### config.mk
export PLATFORM = ihp-sg13g2
export DESIGN_NAME = slow_tick_bcd_counter
export DESIGN_NICKNAME = d
export VERILOG_FILES = /design/src/rtl/slow_tick_bcd_counter.sv
export SDC_FILE = /design/constraint.sdc
export NUM_CORES = 1
export LEC_CHECK = 0
export BUFFER_PORTS_ARGS = -buffer_cell sg13g2_buf_1
export CAP_MARGIN = 20
export CORE_AREA = 30 30 93 96
export DETAILED_ROUTE_END_ITERATION = 8
export DIE_AREA = 0 0 123 126
export PLACE_DENSITY = 0.64
export SYNTH_ARGS = -nofsm -noshare
export SYNTH_HDL_FRONTEND = slang
export SYNTH_SLANG_ARGS = --single-unit
### constraint.sdc
create_clock -name clk -period 2.3 [get_ports clk]
set_input_delay 0.23 -clock clk [delete_from_list [all_inputs] [get_ports clk]]
set_output_delay 0.23 -clock clk [all_outputs]
set_load 0.01 [all_outputs]
### src/rtl/slow_tick_bcd_counter.sv
`default_nettype none
// ============================================================================
// Module      : slow_tick_bcd_counter
// Description : Samples the divider's slow square wave as data, turns each
//               rising edge into a one-cycle tick and advances a two-digit
//               modulo-MODULO BCD up/down counter with a rollover pulse.
// Revision    : 1.0 - initial release
// ============================================================================
module slow_tick_bcd_counter #(
    parameter int SYNC_STAGES = 2,   // synchronizer depth on slower_clk, 2..4
    parameter int MODULO      = 60   // count range 0..MODULO-1, 2..100
) (
    input  logic       clk,
    input  logic       reset_n,
    input  logic       slower_clk,
    input  logic       en,
    input  logic       up_dn,
    input  logic       clr,
    output logic [3:0] tens,
    output logic [3:0] ones,
    output logic       tick,
    output logic       wrap
);

    // Terminal count split into its BCD digits.
    localparam int         c_term      = MODULO - 1;
    localparam logic [3:0] c_term_tens = 4'(c_term / 10);
    localparam logic [3:0] c_term_ones = 4'(c_term % 10);

    logic [SYNC_STAGES-1:0] sync_q, sync_d;
    logic                   hist_q, hist_d;
    logic                   tick_q, tick_d;
    logic                   wrap_q, wrap_d;
    logic [3:0]             tens_q, tens_d;
    logic [3:0]             ones_q, ones_d;

    logic w_sync;
    logic w_rise;

    // Synchronizer chain: stage 0 samples the raw input, each later stage
    // takes the one before it.
    assign sync_d[0] = slower_clk;
    for (genvar i = 1; i < SYNC_STAGES; i++) begin : g_sync_stage
        assign sync_d[i] = sync_q[i-1];
    end

    assign w_sync = sync_q[SYNC_STAGES-1];
    assign w_rise = w_sync & ~hist_q;

    // Edge history and tick pulse; tick ignores en/clr on purpose.
    always_comb begin
        hist_d = w_sync;
        tick_d = w_rise;
    end

    // BCD count update; clear beats a coincident tick.
    always_comb begin
        tens_d = tens_q;
        ones_d = ones_q;
        wrap_d = 1'b0;
        if (clr) begin
            tens_d = 4'd0;
            ones_d = 4'd0;
        end else if (w_rise && en) begin
            if (up_dn) begin
                if (tens_q == c_term_tens && ones_q == c_term_ones) begin
                    tens_d = 4'd0;
                    ones_d = 4'd0;
                    wrap_d = 1'b1;
                end else if (ones_q == 4'd9) begin
                    ones_d = 4'd0;
                    tens_d = tens_q + 4'd1;
                end else begin
                    ones_d = ones_q + 4'd1;
                end
            end else begin
                if (tens_q == 4'd0 && ones_q == 4'd0) begin
                    tens_d = c_term_tens;
                    ones_d = c_term_ones;
                    wrap_d = 1'b1;
                end else if (ones_q == 4'd0) begin
                    ones_d = 4'd9;
                    tens_d = tens_q - 4'd1;
                end else begin
                    ones_d = ones_q - 4'd1;
                end
            end
        end
    end

    // State registers. Synchronizer and history reset to 1 so a level that is
    // already high when reset releases is not mistaken for a rising edge.
    always_ff @(posedge clk) begin
        if (!reset_n) begin
            sync_q <= '1;
            hist_q <= 1'b1;
            tick_q <= 1'b0;
            wrap_q <= 1'b0;
            tens_q <= 4'd0;
            ones_q <= 4'd0;
        end else begin
            sync_q <= sync_d;
            hist_q <= hist_d;
            tick_q <= tick_d;
            wrap_q <= wrap_d;
            tens_q <= tens_d;
            ones_q <= ones_d;
        end
    end

    assign tens = tens_q;
    assign ones = ones_q;
    assign tick = tick_q;
    assign wrap = wrap_q;

endmodule
`default_nettype wire

### ihp-sg13g2_excerpts/config.mk
# From ihp-sg13g2/config.mk (excerpt)
# A value set with ?= is a default, which the design's own settings replace.
export DONT_USE_CELLS += \
sg13g2_lgcp_1 \
sg13g2_sighold \
sg13g2_slgcp_1 \
sg13g2_dfrbp_2
export IO_PLACER_V ?= Metal2
export IO_PLACER_H ?= Metal3
export CORE_MARGIN ?= 17.5
export PLACE_DENSITY ?= 0.65
export MIN_ROUTING_LAYER    ?= Metal2
export MAX_ROUTING_LAYER    ?= Metal5
### ihp-sg13g2_excerpts/tech.lef
# From ihp-sg13g2/lef/sg13g2_tech.lef (excerpt)
LAYER Metal1
  TYPE ROUTING ;
  DIRECTION HORIZONTAL ;
  PITCH 0.42 ;
  WIDTH 0.16 ;
END Metal1
LAYER Metal2
  TYPE ROUTING ;
  DIRECTION VERTICAL ;
  PITCH 0.48 ;
  WIDTH 0.20 ;
END Metal2
LAYER Metal3
  TYPE ROUTING ;
  DIRECTION HORIZONTAL ;
  PITCH 0.42 ;
  WIDTH 0.20 ;
END Metal3
LAYER Metal4
  TYPE ROUTING ;
  DIRECTION VERTICAL ;
  PITCH 0.48 ;
  WIDTH 0.20 ;
END Metal4
LAYER Metal5
  TYPE ROUTING ;
  DIRECTION HORIZONTAL ;
  PITCH 0.42 ;
  WIDTH 0.20 ;
END Metal5
# From ihp-sg13g2/lef/sg13g2_stdcell.lef (excerpt)
SITE CoreSite
  CLASS CORE ;
  SIZE 0.48 BY 3.78 ;
END CoreSite
### ihp-sg13g2_excerpts/setRC.tcl
# From ihp-sg13g2/setRC.tcl (excerpt)
# Resistance in kohm and capacitance in pF, per um of wire. Final timing uses extracted values instead.
set_layer_rc -layer Metal2 -resistance 2.53519E-03 -capacitance 1.69121E-04
set_layer_rc -layer Metal3 -resistance 1.54329E-03 -capacitance 1.82832E-04
set_layer_rc -layer Metal4 -resistance 6.31424E-04 -capacitance 1.66454E-04
set_layer_rc -layer Metal5 -resistance 6.84051E-04 -capacitance 8.57431E-05
set_wire_rc -signal -resistance 2.07259E-03 -capacitance 1.73072E-04
set_wire_rc -clock -resistance 2.48603E-03 -capacitance 1.44812E-04
### ihp-sg13g2_excerpts/cells.lib
/* Excerpt of the cell library that the flow read, with its values unchanged. Cells: for some kinds
   of gate, the type with the most instances after synthesis of run 1. It also covers part of the
   worst setup path after layout of run 1. Delay tables are given for some arcs of that path, cut to
   the rows and columns near its slews and loads. Of an arc's conditions, only those that set its
   delay on the path are kept. Other cells, attributes and tables are omitted. */
/* ihp-sg13g2/lib/sg13g2_stdcell_typ_1p20V_25C.lib */
library (sg13g2_stdcell_typ_1p20V_25C) {
  delay_model : table_lookup;
  capacitive_load_unit (1,pf);
  leakage_power_unit : "1pW";
  time_unit : "1ns";
  voltage_unit : "1V";
  input_threshold_pct_fall : 50;
  input_threshold_pct_rise : 50;
  nom_temperature : 25;
  nom_voltage : 1.2;
  output_threshold_pct_fall : 50;
  output_threshold_pct_rise : 50;
  slew_lower_threshold_pct_fall : 20;
  slew_lower_threshold_pct_rise : 20;
  slew_upper_threshold_pct_fall : 80;
  slew_upper_threshold_pct_rise : 80;
  operating_conditions (sg13g2_stdcell_typ_1p20V_25C) {
    process : 1;
    temperature : 25;
    voltage : 1.2;
  }
  lu_table_template (TIMING_DELAY_7x7ds1) {
    variable_1 : input_net_transition;
    variable_2 : total_output_net_capacitance;
  }
  cell (sg13g2_a21oi_1) {
    area : 9.072;
    cell_leakage_power : 114.477;
    pin (Y) {
      direction : "output";
      function : "!((A1*A2)+B1)";
    }
    pin (A1) {
      direction : "input";
      capacitance : 0.00301392;
    }
    pin (A2) {
      direction : "input";
      capacitance : 0.00304949;
    }
    pin (B1) {
      direction : "input";
      capacitance : 0.00287829;
    }
  }
  cell (sg13g2_and2_1) {
    area : 9.072;
    cell_leakage_power : 137.61;
    pin (X) {
      direction : "output";
      function : "(A*B)";
    }
    pin (A) {
      direction : "input";
      capacitance : 0.00254256;
    }
    pin (B) {
      direction : "input";
      capacitance : 0.00253612;
    }
  }
  cell (sg13g2_buf_1) {
    area : 7.2576;
    pin (X) {
      direction : "output";
      function : "A";
      timing () {
        related_pin : "A";
        timing_sense : positive_unate;
        timing_type : combinational;
        cell_fall (TIMING_DELAY_7x7ds1) {
          index_1 ("0.0186, 0.0966");
          index_2 ("0.0234, 0.039");
          values ( \
            "0.107891, 0.142774", \
            "0.142136, 0.177085" \
          );
        }
      }
    }
    pin (A) {
      direction : "input";
      capacitance : 0.00226339;
    }
  }
  cell (sg13g2_dfrbpq_1) {
    area : 48.9888;
    cell_leakage_power : 510.516;
    pin (Q) {
      direction : "output";
      function : "IQ";
      timing () {
        related_pin : "CLK";
        timing_sense : non_unate;
        timing_type : rising_edge;
        cell_fall (TIMING_DELAY_7x7ds1) {
          index_1 ("0.0186, 0.0966");
          index_2 ("0.001, 0.0234, 0.039");
          values ( \
            "0.154285, 0.209118, 0.243731", \
            "0.191894, 0.246853, 0.281603" \
          );
        }
      }
    }
    pin (CLK) {
      direction : "input";
      capacitance : 0.00276968;
    }
    pin (D) {
      direction : "input";
      capacitance : 0.00141962;
    }
    pin (RESET_B) {
      direction : "input";
      capacitance : 0.00508666;
    }
    ff (IQ,IQN) {
      clear : "RESET_B'";
      clocked_on : "CLK";
      next_state : "D";
    }
  }
  cell (sg13g2_nand4_1) {
    area : 10.8864;
    pin (Y) {
      direction : "output";
      function : "!(A*B*C*D)";
      timing () {
        related_pin : "C";
        timing_sense : negative_unate;
        timing_type : combinational;
        cell_fall (TIMING_DELAY_7x7ds1) {
          index_1 ("0.0186, 0.0966");
          index_2 ("0.0234, 0.039, 0.0648");
          values ( \
            "0.257114, 0.379621, 0.581898", \
            "0.287102, 0.410026, 0.612881" \
          );
        }
      }
    }
    pin (A) {
      direction : "input";
      capacitance : 0.00287103;
    }
    pin (B) {
      direction : "input";
      capacitance : 0.00301034;
    }
    pin (C) {
      direction : "input";
      capacitance : 0.00302907;
    }
    pin (D) {
      direction : "input";
      capacitance : 0.00299934;
    }
  }
  cell (sg13g2_nor2_1) {
    area : 7.2576;
    cell_leakage_power : 82.9235;
    pin (Y) {
      direction : "output";
      function : "!(A+B)";
    }
    pin (A) {
      direction : "input";
      capacitance : 0.00304068;
    }
    pin (B) {
      direction : "input";
      capacitance : 0.00291906;
    }
  }
  cell (sg13g2_o21ai_1) {
    area : 9.072;
    cell_leakage_power : 126.64;
    pin (Y) {
      direction : "output";
      function : "!((A1+A2)*B1)";
      timing () {
        related_pin : "A2";
        timing_sense : negative_unate;
        timing_type : combinational;
        cell_rise (TIMING_DELAY_7x7ds1) {
          index_1 ("0.0186, 0.0966");
          index_2 ("0.001, 0.0234");
          values ( \
            "0.0584838, 0.216364", \
            "0.0878974, 0.251992" \
          );
        }
      }
      timing () {
        related_pin : "B1";
        timing_sense : negative_unate;
        timing_type : combinational;
        when : "(!A1 * A2)";
        cell_rise (TIMING_DELAY_7x7ds1) {
          index_1 ("0.0186, 0.0966");
          index_2 ("0.001, 0.0234");
          values ( \
            "0.0262113, 0.103863", \
            "0.049992, 0.147256" \
          );
        }
      }
    }
    pin (A1) {
      direction : "input";
      capacitance : 0.00337155;
    }
    pin (A2) {
      direction : "input";
      capacitance : 0.0033406;
    }
    pin (B1) {
      direction : "input";
      capacitance : 0.00320963;
    }
  }
  cell (sg13g2_or4_1) {
    area : 14.5152;
    pin (X) {
      direction : "output";
      function : "(A+B+C+D)";
      timing () {
        related_pin : "B";
        timing_sense : positive_unate;
        timing_type : combinational;
        cell_fall (TIMING_DELAY_7x7ds1) {
          index_1 ("0.174, 0.3294, 0.6408");
          index_2 ("0.001, 0.0234, 0.039");
          values ( \
            "0.227657, 0.315357, 0.35701", \
            "0.258387, 0.349032, 0.391333", \
            "0.302247, 0.398725, 0.442148" \
          );
        }
      }
    }
    pin (A) {
      direction : "input";
      capacitance : 0.00258785;
    }
    pin (B) {
      direction : "input";
      capacitance : 0.00249715;
    }
    pin (C) {
      direction : "input";
      capacitance : 0.00246439;
    }
    pin (D) {
      direction : "input";
      capacitance : 0.00238229;
    }
  }
}
# Use of the excerpt's cells after synthesis of run 1
# synth_cells_by_type
lib_cell	count	total_area_um2
dfrbpq_1	13	636.9
a21oi_1	11	99.8
o21ai_1	10	90.7
nor2_1	7	50.8
and2_1	5	45.4
nand4_1	3	32.7
or4_1	2	29.0
buf_1	1	7.3
other types (21)	46	486.1
all cells	98	1478.6

# Worst setup path after layout of run 1, arc by arc
# Loads are pin plus wire capacitance. Wire resistance can move a delay away from a plain table lookup.
# layout_path_start
path_kind	register to register
launch_clock_arrival_ns	0.1687
# layout_arcs
lib_cell	arc	edge_in_out	input_wire_delay_ns	input_slew_ns	load_pF	cell_delay_ns
dfrbpq_1	CLK to Q	rise to fall	0.0000	0.0714	0.0152	0.2145
buf_1	A to X	fall to fall	0.0002	0.0547	0.0272	0.1320
or2_1	B to X	fall to fall	0.0001	0.0901	0.0086	0.1376
o21ai_1	A2 to Y	fall to rise	0.0001	0.0438	0.0053	0.0984
nand4_1	C to Y	rise to fall	0.0000	0.0908	0.0341	0.3688
or4_1	B to X	fall to fall	0.0005	0.3923	0.0042	0.2804
o21ai_1	B1 to Y	fall to rise	0.0000	0.0499	0.0038	0.0464
# layout_path_end
arrival_time_ns	1.4477
required_ns	2.3450
slack_ns	0.8972

==> run summary, run 1 <==
number of post-CTS setup repair buffers: 0
setup slack after layout: 897 ps
Crit. path cell count: 6
Max clock buf depth: 2
Power Dens Cells: 231 mW/mm^2
most common cell after layout, fill and taps aside: buf_1
Power Internal: 336 uW
n_diodes: 0
die area: 0.0155 mm^2
MaxCap Viol Count: 0
Logic pwr share: 0.055
P_leak: 145 nW
sequential power share: 0.761
final total power: 395 uW
compound-cell area share of the yosys netlist: 0.186
pins over their fanout limit: 0
most used cell along the critical path: o21ai_1
clk root buf: buf_2
buffers added on ports: 15
total number of yosys warnings: 1
cell count after placement: 128
Synth area leaders: dfrbpq_1, a21oi_1, o21ai_1
Setup crit start kind: register
CP max stage cell: nand4_1
DRC: 0
crit path kind: reg -> reg
post-synthesis mux area share: 0.0123
largest net degree at the start of global routing: 9
io pins: 16
crit-path max FO: 8
minimum clock period: 1400 ps
relative slew slack: 0.844
initial antenna violation count: 0
period utilisation layout: 0.610
chip width: 123 um
origin of the worst setup path: ones[3]
Worst Skew: 0.846 ps
1st-iter DRT viols: 22
VDD IR max: 1.06 mV
ys flop type: dfrbpq_1
total negative slack: 0 ps
net switching power: 58.5 uW
reg2reg path depth: 6
largest area contributor in the netlist: dfrbpq_1
core box area: 0.00401 mm^2
simple-gate share of the synthesized area: 0.285
Hold Crit Class: in -> reg
Overflow after GRT: 0
Layout Nets: 139
cell family with most CP delay: simple AND/OR/NAND/NOR gates
post-DR wirelength/cell: 21.1 um
Worst R2R Start: ones[3]
Vias: 758
CTS tree: built
Least-Margin Pin Slew: 392 ps
area share of the largest cell type after synthesis: 0.431
clock sinks: 13
H-tree levels: 1
vias per cell: 5.74
Clk pwr share: 0.183
status: finished, final reports clean
crit path DAT: 1450 ps
Area growth, synth to finish: 15.7%
syn_area_per_cell: 15.1 um^2
largest family of logic cells by synthesized area: simple AND/OR/NAND/NOR gates
most frequent cells in the layout: buf_1, dfrbpq_1, tiehi
Fillers: 266
critical path's largest stage delay: 370 ps
Metal4 wire len: 68 um
Tot GR Track Use: 0.0262
Total Routed Length: 2.78 mm
Worst-path clk slew: 70 ps
highest metal used: Metal4
Seq. cell area: 637 um^2
CP Buf/Inv Count: 1
worst setup path end: tens[2]
Layout Cells excl Fill: 132
Post-CTS Resized: 0
fmax: 713 MHz
final setup fails: 0
Worst Setup End Kind: register
RSZ-0062 raised after global routing: no
dpl hpwl: 2.26 mm
Starting Density: 0.369
xor/xnor share of the synthesized area: 0.0295
Metal3 Wirelength: 1.27 mm
Cell Area, Synth: 0.00148 mm^2
Reg-to-Reg End: tens[2]
Seq cells post-synth: 13
Routed Antenna Nets: 0
Setup WS pre-CTS: 871 ps
Unique masters post-synth: 29
Std-Cell Rows: 17
CTS Hold Bufs: 0
routability cong.: 0.488
drt first pass iters: 4
vias in the first global route: 787
CTS buffer count: 3
Critical Path, Cell by Cell: buf_1 > or2_1 > o21ai_1 > nand4_1 > or4_1 > o21ai_1
area of the multi-input gates: 758 um^2
fin. max-slew vios: 0
Critical Path RT: 2340 ps
Metal2 Routed Length: 1.44 mm
switching share of power: 0.148
worst skew pair latency: 170 ps
Vert. Die Dim: 126 um
first-pass GRT wire length: 4.68 mm
sequential share of the synthesized area: 0.431
num tapcells: 0
Fin. Hold Viols: 0
share of layout cells above drive strength 1: 0.0455
Post-Syn Instances: 98
r2r setup slk: 900 ps
==> cells in the mapped netlist (2+ instances only) <==
cell type   n
or4_1       2
nand4_1     3
nand2_1     3
a22oi_1     3
nor4_1      2
o21ai_1    10
nand3_1     3
a21oi_1    11
inv_1       4
a21o_1      3
buf_4       2
nor2b_1     4
nor3_1      3
dfrbpq_1   13
nand2b_1    5
buf_2       2
and2_1      5
xor2_1      3
nor2_1      7
==> registers in the layout (all words and copies together) (netlist names) <==
register  cells
tick          1
tens          4
wrap          1
hist_q        1
ones          4
sync_q        2
==> worst register-to-register path, stage by stage (launching register included) <==
cell and delay (ps):
dfrbpq_1 210, buf_1 130, or2_1 140, o21ai_1 100
nand4_1 370, or4_1 280, o21ai_1 50
==> routing by layer <==
| metal | up-vias | GRT usage |
|---|---|---|
| Metal1 | 413 | - |
| Metal2 | 320 | 0.0630 |
| Metal3 | 25 | 0.0441 |
| Metal4 | 0 | 0 |
| Metal5 | - | 0 |
==> power groups by stage <==
stage / clock, mW / combinational, mW / sequential, mW
2_1_floorplan: 0 / 0.0154 / 0.307
3_3_place_gp: 0 / 0.0211 / 0.307
3_5_place_dp: 0 / 0.0217 / 0.307
4_1_cts: 0.0776 / 0.0218 / 0.300
5_1_grt: 0.0861 / 0.0253 / 0.299
6_report: 0.0724 / 0.0218 / 0.301
==> how the worst min path moves through the flow <==
| stage | startpoint | end | slack, ps | cells after the start |
|---|---|---|---|---|
| after detailed placement | sync_q[0] | sync_q[1] | 260 | 1 |
| after floorplan | sync_q[0] | sync_q[1] | 250 | 1 |
| after global routing | slower_clk | sync_q[0] | 210 | 2 |
| final | slower_clk | sync_q[0] | 210 | 2 |
| after CTS | slower_clk | sync_q[0] | 200 | 2 |
| after global placement | sync_q[0] | sync_q[1] | 260 | 1 |
==> through the flow <==
stage | area, um^2 | util | hold slack (ps)
6_report | 1710 | 0.427 | 207
5_1_grt | 1710 | 0.427 | 212
4_1_cts | 1710 | 0.427 | 198
3_5_place_dp | 1680 | 0.419 | 263
3_3_place_gp | 1680 | 0.419 | 256
2_1_floorplan | 1570 | - | 252
==> cells by family after synthesis <==
family          Yosys count
compound gates           28
other cells               1
simple gates             43
flops                    13
buf+inv                   9
xor+xnor                  3
mux                       1
==> final cells by class <==
cell class              instances  area share
clock inverters                 1     0.00318
tie cells                      13      0.0551
clock buffers                   3      0.0159
repair buffers                 23      0.0976
inverters                       4      0.0127
multi-input cells              75       0.443
flip-flops and latches         13       0.372
No activity file was read; power rests on OpenSTA's default activity.
==> run 2, diff against run 1 <==
==> constraint.sdc (replaced) <==
create_clock -name clk -period 1.3 [get_ports clk]
set_input_delay 0.13 -clock clk [delete_from_list [all_inputs] [get_ports clk]]
set_output_delay 0.13 -clock clk [all_outputs]
set_load 0.01 [all_outputs]
==> run 2 against run 1 <==
Net effect: via count grew 2.9%; hold slack lost 100 ps; sequential share of layout area shrank 0.31 points; design area grew 0.85%; critical path type unchanged; register-to-register slack lost 690 ps; cell count grew 1.5%; global-route usage grew 0.18 points; flip-flop and latch count is the same.
==> run summary, run 2 (synthesis results as in run 1) <==
Area growth, synth to finish: 16.7%
period utilisation layout: 0.841 (+0.231)
fin. max-slew vios: 0 (unchanged)
io pins: 16 (unchanged)
clock sinks: 13 (unchanged)
CTS tree: built
1st-iter DRT viols: 42 (+91%)
buffers added on ports: 15 (unchanged)
die area: 0.0155 mm^2 (unchanged)
relative slew slack: 0.908 (+0.0640)
pins over their fanout limit: 0 (unchanged)
Least-Margin Pin Slew: 232 ps (-160 ps)
vias per cell: 5.82 (+1.4%)
Worst Setup End Kind: register
Tot GR Track Use: 0.0280 (+0.00180)
n_diodes: 0 (unchanged)
most frequent cells in the layout: buf_1, dfrbpq_1, tiehi
Total Routed Length: 2.97 mm (+6.7%)
total negative slack: 0 ps (unchanged)
Max clock buf depth: 2 (unchanged)
Routed Antenna Nets: 0 (unchanged)
num tapcells: 0 (unchanged)
Metal2 Routed Length: 1.55 mm (+7.5%)
Hold Crit Class: in -> reg
initial antenna violation count: 0 (unchanged)
MaxCap Viol Count: 0 (unchanged)
Post-CTS Resized: 0 (unchanged)
chip width: 123 um (unchanged)
Overflow after GRT: 0 (unchanged)
VDD IR max: 3.42 mV (+220%)
drt first pass iters: 4 (unchanged)
post-DR wirelength/cell: 22.1 um (+5.1%)
crit path DAT: 1140 ps (-310 ps)
Metal3 Wirelength: 1.29 mm (+1.8%)
crit-path max FO: 7 (-1)
Worst-path clk slew: 70 ps (about the same)
most common cell after layout, fill and taps aside: buf_1
CTS Hold Bufs: 0 (unchanged)
Critical Path RT: 1350 ps (-990 ps)
number of post-CTS setup repair buffers: 0 (unchanged)
Power Dens Cells: 408 mW/mm^2 (+77%)
Worst Skew: 0.564 ps (-0.281 ps)
fmax: 915 MHz (+28%)
routability cong.: 0.488 (unchanged)
Vert. Die Dim: 126 um (unchanged)
Vias: 780 (+2.9%)
Layout Nets: 141 (+1.4%)
RSZ-0062 raised after global routing: no
P_leak: 146 nW (+0.42%)
Metal4 wire len: 123 um (+81%)
largest net degree at the start of global routing: 9 (unchanged)
vias in the first global route: 801 (+1.8%)
clk root buf: buf_2
DRC: 0 (unchanged)
CTS buffer count: 3 (unchanged)
share of layout cells above drive strength 1: 0.0448 (-0.000678)
final total power: 703 uW (+78%)
H-tree levels: 1 (unchanged)
status: finished, final reports clean
Fin. Hold Viols: 0 (unchanged)
crit path kind: reg -> reg
first-pass GRT wire length: 4.92 mm (+5.1%)
final setup fails: 0 (unchanged)
Std-Cell Rows: 17 (unchanged)
core box area: 0.00401 mm^2 (unchanged)
Starting Density: 0.369 (unchanged)
dpl hpwl: 2.47 mm (+9.2%)
Setup crit start kind: register
minimum clock period: 1090 ps (-309 ps)
worst skew pair latency: 170 ps (about the same)
run 2: through the flow:
| stage | std cells | setup WS (ps) | instance area, um^2 | util | hold slack (ps) |
|---|---|---|---|---|---|
| 3_3_place_gp | 130 | 276 | 1690 | 0.422 | 255 |
| 6_report | 134 | 207 | 1730 | 0.430 | 107 |
| 4_1_cts | 134 | 202 | 1730 | 0.430 | 96.9 |
| 3_5_place_dp | 130 | 235 | 1690 | 0.422 | 262 |
| 5_1_grt | 134 | 72.5 | 1730 | 0.430 | 105 |
| 2_1_floorplan | 110 | 280 | 1570 | - | 203 |
run 2: final timing paths:
check              endpoint  cells past startpoint  slack, ps        from
setup / recovery    tens[3]                      6        210     ones[0]
hold / removal    sync_q[0]                      2        110  slower_clk
setup reg to reg    tens[3]                      6        210     ones[0]
hold reg to reg   sync_q[1]                      1        280   sync_q[0]
run 2: where the power goes:
group          switching, mW  internal, mW  total, mW
sequential           0.00129         0.530      0.532
combinational         0.0244        0.0160     0.0404
clock                 0.0823        0.0488      0.131
total                  0.108         0.595      0.703
run 2: worst max-delay path, cell delays in order (launching register included):
cell and delay, ps:
dfrbpq_1 240, or2_1 140, o21ai_1 90, nand4_1 140, buf_1 160, a21o_1 130, a21oi_1 80
run 2: routing by layer:
metal / GRT usage / share of wire / vias to the layer above
Metal3: 0.0437 / 0.44 / 27
Metal2: 0.0720 / 0.52 / 336
Metal5: 0 / 0 / -
Metal4: 0 / 0.041 / 0
Metal1: - / - / 417
run 2: final cells by class:
| cell class | instances | area [um^2] |
|---|---|---|
| Clock inverter | 1 | 5.44 |
| Fill cell | 261 | 2280 |
| Timing Repair Buffer | 25 | 181 |
| Inverter | 4 | 21.8 |
| Sequential cell | 13 | 637 |
| Clock buffer | 3 | 27.2 |
| Tie cell | 13 | 94.3 |
| Multi-Input combinational cell | 75 | 758 |
